===== src/rtl/fetch_redirect_ctrl.sv =====
// Fetch-unit sequencer: arbitrates branch/jump redirects, load-use stalls and imem waits.
// Control outputs are combinational from registered state; perf counters saturate.
module fetch_redirect_ctrl #(
  parameter int BOOT_CYCLES = 2,
  parameter int CNT_W       = 16
) (
  input  logic             Clk,
  input  logic             Reset,
  input  logic             ImemReady,
  input  logic             BranchTaken,
  input  logic [63:0]      BranchTarget,
  input  logic             JumpReq,
  input  logic [63:0]      JumpTarget,
  input  logic             LoadUseHazard,
  output logic             PCWrite,
  output logic             Jump,
  output logic [63:0]      NewPC,
  output logic             IFIDWrite,
  output logic             IFIDFlush,
  output logic             IDEXFlush,
  output logic [1:0]       State,
  output logic [CNT_W-1:0] StallCnt,
  output logic [CNT_W-1:0] RedirCnt
);

  typedef enum logic [1:0] {
    BOOT  = 2'd0,
    RUN   = 2'd1,
    STALL = 2'd2,
    REDIR = 2'd3
  } state_t;

  localparam int BW = $clog2(BOOT_CYCLES + 1);

  state_t           state, state_nxt;
  logic [63:0]      pending, pending_nxt;
  logic [63:0]      tgt;
  logic [BW-1:0]    boot_cnt;
  logic [CNT_W-1:0] stall_cnt, redir_cnt;
  logic             redir_acc;
  logic             boot_done;

  assign boot_done = (boot_cnt == BW'(BOOT_CYCLES - 1));

  always_comb begin
    PCWrite     = 1'b0;
    Jump        = 1'b0;
    NewPC       = '0;
    IFIDWrite   = 1'b0;
    IFIDFlush   = 1'b0;
    IDEXFlush   = 1'b0;
    state_nxt   = state;
    pending_nxt = pending;
    redir_acc   = 1'b0;
    tgt         = BranchTaken ? BranchTarget : JumpTarget;
    if (Reset) begin
      IFIDFlush = 1'b1;
      IDEXFlush = 1'b1;
      state_nxt = BOOT;
    end else begin
      case (state)
        BOOT: begin
          IFIDFlush = 1'b1;
          IDEXFlush = 1'b1;
          if (boot_done) state_nxt = RUN;
        end
        RUN: begin
          if (BranchTaken || JumpReq) begin
            // A jump keeps its ID-stage instruction moving; a branch squashes it.
            redir_acc = 1'b1;
            IFIDFlush = 1'b1;
            IDEXFlush = BranchTaken;
            if (ImemReady) begin
              Jump      = 1'b1;
              NewPC     = tgt;
              PCWrite   = 1'b1;
              IFIDWrite = 1'b1;
            end else begin
              pending_nxt = tgt;
              state_nxt   = REDIR;
            end
          end else if (LoadUseHazard) begin
            IDEXFlush = 1'b1;
          end else if (!ImemReady) begin
            IFIDWrite = 1'b1;
            IFIDFlush = 1'b1;
            state_nxt = STALL;
          end else begin
            PCWrite   = 1'b1;
            IFIDWrite = 1'b1;
          end
        end
        STALL: begin
          if (BranchTaken) begin
            redir_acc   = 1'b1;
            IFIDFlush   = 1'b1;
            IDEXFlush   = 1'b1;
            pending_nxt = BranchTarget;
            state_nxt   = REDIR;
          end else if (ImemReady) begin
            PCWrite   = 1'b1;
            IFIDWrite = 1'b1;
            state_nxt = RUN;
          end else begin
            IFIDWrite = 1'b1;
            IFIDFlush = 1'b1;
          end
        end
        REDIR: begin
          // Target is presented every cycle until imem can accept the PC load.
          Jump      = 1'b1;
          NewPC     = pending;
          IFIDFlush = 1'b1;
          if (ImemReady) begin
            PCWrite   = 1'b1;
            IFIDWrite = 1'b1;
            state_nxt = RUN;
          end
        end
        default: state_nxt = BOOT;
      endcase
    end
  end

  always_ff @(posedge Clk) begin
    if (Reset) begin
      state     <= BOOT;
      pending   <= '0;
      boot_cnt  <= '0;
      stall_cnt <= '0;
      redir_cnt <= '0;
    end else begin
      state    <= state_nxt;
      pending  <= pending_nxt;
      boot_cnt <= (state == BOOT) ? boot_cnt + 1'b1 : '0;
      if (state != BOOT && !PCWrite && stall_cnt != '1)
        stall_cnt <= stall_cnt + 1'b1;
      if (redir_acc && redir_cnt != '1)
        redir_cnt <= redir_cnt + 1'b1;
    end
  end

  assign State    = state;
  assign StallCnt = stall_cnt;
  assign RedirCnt = redir_cnt;

endmodule


===== config.mk =====
export PLATFORM = ihp-sg13g2
export DESIGN_NAME = fetch_redirect_ctrl
export DESIGN_NICKNAME = d
export VERILOG_FILES = /design/src/rtl/fetch_redirect_ctrl.sv
export SDC_FILE = /design/constraint.sdc
export NUM_CORES = 1
export LEC_CHECK = 0
export BUFFER_PORTS_ARGS = -buffer_cell sg13g2_buf_1
export CAP_MARGIN = 25
export CORE_MARGIN = 20
export CORE_UTILIZATION = 50
export DETAILED_ROUTE_END_ITERATION = 10
export PLACE_DENSITY_LB_ADDON = 0.1
export SYNTH_ARGS = -nofsm -noshare
export SYNTH_HDL_FRONTEND = slang
export SYNTH_SLANG_ARGS = --single-unit

===== constraint.sdc =====
create_clock -name Clk -period 1.6 [get_ports Clk]
set_input_delay 0.08 -clock Clk [delete_from_list [all_inputs] [get_ports Clk]]
set_output_delay 0.08 -clock Clk [all_outputs]
set_load 0.005 [all_outputs]

==> impl_metrics.toml, run 1 <==
[route]
dr_wl_metal3_um = 14000
dr.first_iter.drc_count = 296
first_pass_iters = 4
wl_metal2_um = 15500
antenna_left = 0
drc = 0
vias_per_cell = 5.55
wire_per_inst_um = 24.5
drt-total-wl_um = 29900
wl_metal4_um = 459
vias = 6784

[clock_network]
cts-root-buf = "buf_8"
clk_path_buf_depth = 2
tritoncts.num_buffers = 17
clock_sinks = 100
cts_setup_buffers = 0
cts_tree = "built"
cts_htree_levels = 4
cts.clk_slew.worst_paths_ps = 30
insertion_delay_ps = 300

[pwr]
total_power_mw = 7.34
ir_worst_vdd_mv = 11.5
p_leak_nw = 602
powerDensity_mw_per_mm2 = 456

[synth]
yosys-top-cells-count = "nor2_1 (212), mux2_1 (131), dfrbpq_1 (100)"
syn_area_mm2 = 0.0126
synth_top_area_share_pct = 38.9
ys_types = 34
ys_warn_count = 1
synth_ff_type = "dfrbpq_1"
seq_area_frac_synth_pct = 38.9
yosysMostFrequentCell = "nor2_1"
synth_area_per_cell_um2 = 15.3
yosys.area.top_type = "dfrbpq_1"
synthCells = 825
ys_ff_latch = 100
synthTopCellsByArea = "dfrbpq_1 (39%), mux2_1 (19%), nor2_1 (12%), a22oi_1 (5.9%), nor3_1 (5.8%)"

[grt]
overflow = 0
grt_usage_pct = 10.1
antenna_found_initial = 0
grt_pass1_wl_um = 46000
grt_max_degree = 17
grt_pass1_vias = 7149

[place]
portBuffers = 236
routabilityCongestion = 0.585
place_inst = 1192
hpwl_um = 24700

[final_layout]
multiInputGateArea_mm2 = 0.00688
area.sequential_mm2 = 0.00490
fin_cells = 1222
fill_cells = 1316
drive_above_1_share_pct = 4.58
area_growth_pct = 27.7
nNetsFinal = 1346
antenna_cells = 0

[floorplanning]
io_pins = 237
taps = 0
start_util_pct = 51.3
num_rows = 41
die_x_um = 199
core_mm2 = 0.0245
die_h_um = 199
die_area_mm2 = 0.0395

[min_path]
whs_path_depth = 4
hp-class = "in -> reg"

[sta]
min_period_ps = 1490
slew_violations = 0
holdWs_ps = 79.4
finalClockSkew_ps = 9.22
drv_fanout = 1
final-setup-viol-count = 0
tightest_slew_ps = 323
timing.fmax_ghz = 0.671
relSlewSlack_pct = 87.1
finalHoldViolCount = 0
finalCritPeriodShare_pct = 93.2

[setup_path]
worst_ep_arrival_time_ps = 1410
cp_max_fo = 8
crit_path_end_kind = "output pin"
crit_required_ps = 1520
reg2regPathDepth = 6
start_kind = "input pin"
worstSetupPathType = "in -> out"

[run_status]
violations = "fanout limit"
status = "complete, but fails checks"

[run]
cap_violations = 0
## cell type report
cell class	instances	share of cell area [%]
clock buffer	17	4.66
inverter	16	0.541
tie	100	4.51
timing repair buffer	348	16.6
multi-input combinational	629	42.8
clock inverter	12	0.406
sequential	100	30.5
## through the flow
stage	setup slack [ps]	util, %	area, µm²	setup TNS, ps
global route	-5.25	65.5	16100	-5.25
detailed placement	141	61.9	15200	0
CTS	26.4	65.4	16000	0
finish	109	65.5	16100	0
global placement	180	61.9	15200	0
floorplan	314	-	13300	0
## routing by layer
layer   share of wire [%]  GRT usage (%)
Metal5              0.043              0
Metal4                1.5              0
Metal3                 47           16.6
Metal2                 52           24.5
## placed cells by master (no fill, tap or decap), types with 6 or more instances in the layout
cell type	n
buf_8	6
and2_1	11
xnor2_1	7
or3_1	6
mux2_1	131
a22oi_1	68
nand2b_1	7
a21oi_1	20
inv_1	28
buf_1	321
tiehi	100
nand2_1	9
nor2_1	211
a221oi_1	7
buf_16	16
nor3_1	80
a21o_1	8
buf_2	17
dfrbpq_1	99
nand3_1	12
o21ai_1	11
## repair_timing
| item | 4_1_cts | 5_1_grt |
|---|---|---|
| hold endpoints to repair | 1 | 0 |
| pin swaps | 0 | 0 |
| gates resized for setup | 5 | 11 |
| hold buffers | 1 | 0 |
| endpoints found under the setup margin | 25 | 52 |
| gates cloned | 0 | 0 |
## final timing paths
check,end,start,slack (ps)
setup / recovery,NewPC[30],Reset,110
setup reg to reg,StallCnt[12],StallCnt[0],110
hold reg to reg,boot_cnt[0],boot_cnt[0],290
hold / removal,pending[30],JumpTarget[30],80
## state kept, by name, summed over array words and instances, names as in the netlist
register	count
pending	64
RedirCnt	16
StallCnt	16
State	2
boot_cnt	2
## report_power, final
group | internal (mW) | switching [mW]
logic | 0.571 | 0.638
registers | 3.74 | 0.113
clock network | 1.52 | 0.761
## cell families after synthesis
family / share of synthesized area [%]
simple gates: 24.8
mux: 18.9
compound gates: 10.0
flops: 38.9
buf+inv: 6.53
xor+xnor: 0.807
other cells: 0.0576
## worst max-delay path, cell delays in order
cell,delay [ps]
dlygate4sd3_1,350
buf_1,150
buf_2,170
buf_1,150
buf_1,170
buf_1,190
nor2_1,70
buf_1,80
Power figures use the tool's default switching activity.
==> run 2: changes to the inputs <==
ABC_AREA = 1   (was default)
PLACE_DENSITY = 0.87   (was default)
PLACE_DENSITY_LB_ADDON = default   (was 0.1)
clock period = 1.4 ns   (was 1.6 ns; I/O delays follow)
==> impl_metrics.toml, run 2 <==
[place]
routabilityCongestion = 0.582
portBuffers = 236
hpwl_um = 25800

[floorplanning]
io_pins = 237
num_rows = 41
die_area_mm2 = 0.0392
die_h_um = 198
die_x_um = 198
taps = 0
start_util_pct = 51.2
core_mm2 = 0.0244

[clock_network]
cts.clk_slew.worst_paths_ps = 30
clk_path_buf_depth = 2
cts_htree_levels = 4
insertion_delay_ps = 300
cts-root-buf = "buf_8"
cts_tree = "built"
tritoncts.num_buffers = 17
clock_sinks = 100

[route]
first_pass_iters = 5
drt-total-wl_um = 34100
wire_per_inst_um = 22.7
dr.first_iter.drc_count = 439
wl_metal2_um = 19200
drc = 0
wl_metal4_um = 1620
dr_wl_metal3_um = 13200
vias_per_cell = 5.51
antenna_left = 0
vias = 8258

[synth]
ys_warn_count = 1
synthCells = 1032
yosysMostFrequentCell = "a21oi_1"
yosys-top-cells-count = "a21oi_1 (289), nand2_1 (164), nor2_1 (150)"
synth_top_area_share_pct = 39.3
ys_ff_latch = 100
synth_ff_type = "dfrbpq_1"
synth_area_per_cell_um2 = 12.1
seq_area_frac_synth_pct = 39.3
synthTopCellsByArea = "dfrbpq_1 (39%), a21oi_1 (21%), nand2_1 (9.5%), nor2_1 (8.7%), o21ai_1 (4.9%)"
syn_area_mm2 = 0.0125
yosys.area.top_type = "dfrbpq_1"
ys_types = 29

[min_path]
whs_path_depth = 2
min-delay-start = "ImemReady"
whs_endpoint = "State[1]"
hp-class = "in -> reg"

[setup_path]
reg2reg_slack_ps = -190
crit_path_end_kind = "flip-flop"
r2r_start = "StallCnt[0]"
reg2reg_to = "StallCnt[8]"
start_kind = "flip-flop"
crit_required_ps = 1580
worstSetupPathType = "reg -> reg"
worst_ep_arrival_time_ps = 1770
reg2regPathDepth = 12
cp_max_fo = 8

[run]
cap_violations = 0

[sta]
tightest_slew_ps = 258
drv_fanout = 1
rsz0062_at_grt = "yes"
finalCritPeriodShare_pct = 114
finalHoldViolCount = 0
slew_violations = 0
finalWorstSetupSlack_ps = -190
timing.fmax_ghz = 0.629
finalClockSkew_ps = 13.8
relSlewSlack_pct = 89.7
final-setup-viol-count = 44
min_period_ps = 1590
setup_tns_ps = -2790

[pwr]
ir_worst_vdd_mv = 12.9
p_leak_nw = 512
powerDensity_mw_per_mm2 = 540
comb_power_share_pct = 23.0
pwr-share-clk_pct = 26.7
seq_power_share_pct = 50.3
power.switching_mw = 2.37
swShare_pct = 24.3
total_power_mw = 9.75
p_int_mw = 7.38

[final_layout]
drive_above_1_share_pct = 23.4
antenna_cells = 0
fill_cells = 1175
largest-register = "pending"
nNetsFinal = 1624
area.sequential_mm2 = 0.00491
final_cell_mix = "buf_1 (288), a21oi_1 (214), nor2_1 (141)"
area_growth_pct = 44.7
multiInputGateArea_mm2 = 0.00721
largest_reg_flops = 64
final_common_cell = "buf_1"

[grt]
grt_pass1_wl_um = 50900
grt_max_degree = 17
grt_pass1_vias = 7886
grt_usage_pct = 11.1
antenna_found_initial = 0
overflow = 0

[run_status]
status = "complete, but fails checks"
violations = "fanout limit, setup timing"
[run 2: worst max-delay path, cell delays in order (launching register included)]
cell and delay [ps]:
dfrbpq_2 190, nand2_2 80, nor3_2 120, nand4_1 190, nor3_2 110, nand3_1 160, nor3_2 110, nand3_1 140
buf_4 140, buf_1 80, nand2_2 40, nand2_2 50, a21oi_2 60
[run 2: final cells by class]
class,count,area share (%)
clock buffer,17,4.15
inverter,100,3.09
sequential,100,27.2
timing repair buffer,418,21.3
clock inverter,12,0.362
tie,100,4.02
multi-input combinational,753,39.9
[run 2: cell families (layout without fill, tap and decap cells)]
family	after synthesis	count (layout)	share of synthesized area (%)
DFF	100	100	39.3
buffers and inverters	178	547	9.39
AOI/OAI and AO/OA	362	362	26.5
xor gates and xnor gates	9	9	1.05
other	1	100	0.0581
and+or+nand+nor	382	382	23.8
[run 2: metal layers]
layer	part of all wire [%]	track usage, %
Metal5	0.13	0
Metal4	4.7	0.114
Metal3	39	15.5
Metal2	56	30.4
[run 2: worst max path at each step]
stage	end	slack, ps	cells past startpoint	start
4_1_cts	NewPC[8]	-70	12	State[0]
2_1_floorplan	StallCnt[0]	-1	12	StallCnt[2]
3_3_place_gp	StallCnt[7]	8	11	StallCnt[3]
3_5_place_dp	StallCnt[7]	-110	11	StallCnt[3]
5_1_grt	StallCnt[11]	-310	11	StallCnt[0]
6_report	StallCnt[8]	-190	12	StallCnt[0]
[run 2: what timing repair did]
action / in CTS / in global routing
setup buffers: 22 / 19
setup endpoints to repair: 99 / 142
pin swaps: 27 / 50
hold buffers: 0 / 0
gates resized for setup: 184 / 148
[run 2: per-stage QoR]
stage          cells  setup WS [ps]  hold WS, ps  cell area, µm²  util [%]
3_3_place_gp    1436           8.10          279           15500      63.4
5_1_grt         1500           -308         24.3           18100      74.0
3_5_place_dp    1437           -108          289           15500      63.5
6_report        1500           -190         17.4           18100      74.0
4_1_cts         1486          -68.2         15.6           17300      71.1
2_1_floorplan   1131          -1.12          141           13200         -
[run 2: power groups by stage]
stage               sequential (mW)  combinational [mW]  clock, mW
detailed placement             4.93                1.78          0
floorplan                      4.87                1.11          0
global placement               4.90                1.72          0
finish                         4.90                2.24       2.61
CTS                            4.90                2.03       2.65
global route                   4.94                2.48       2.75
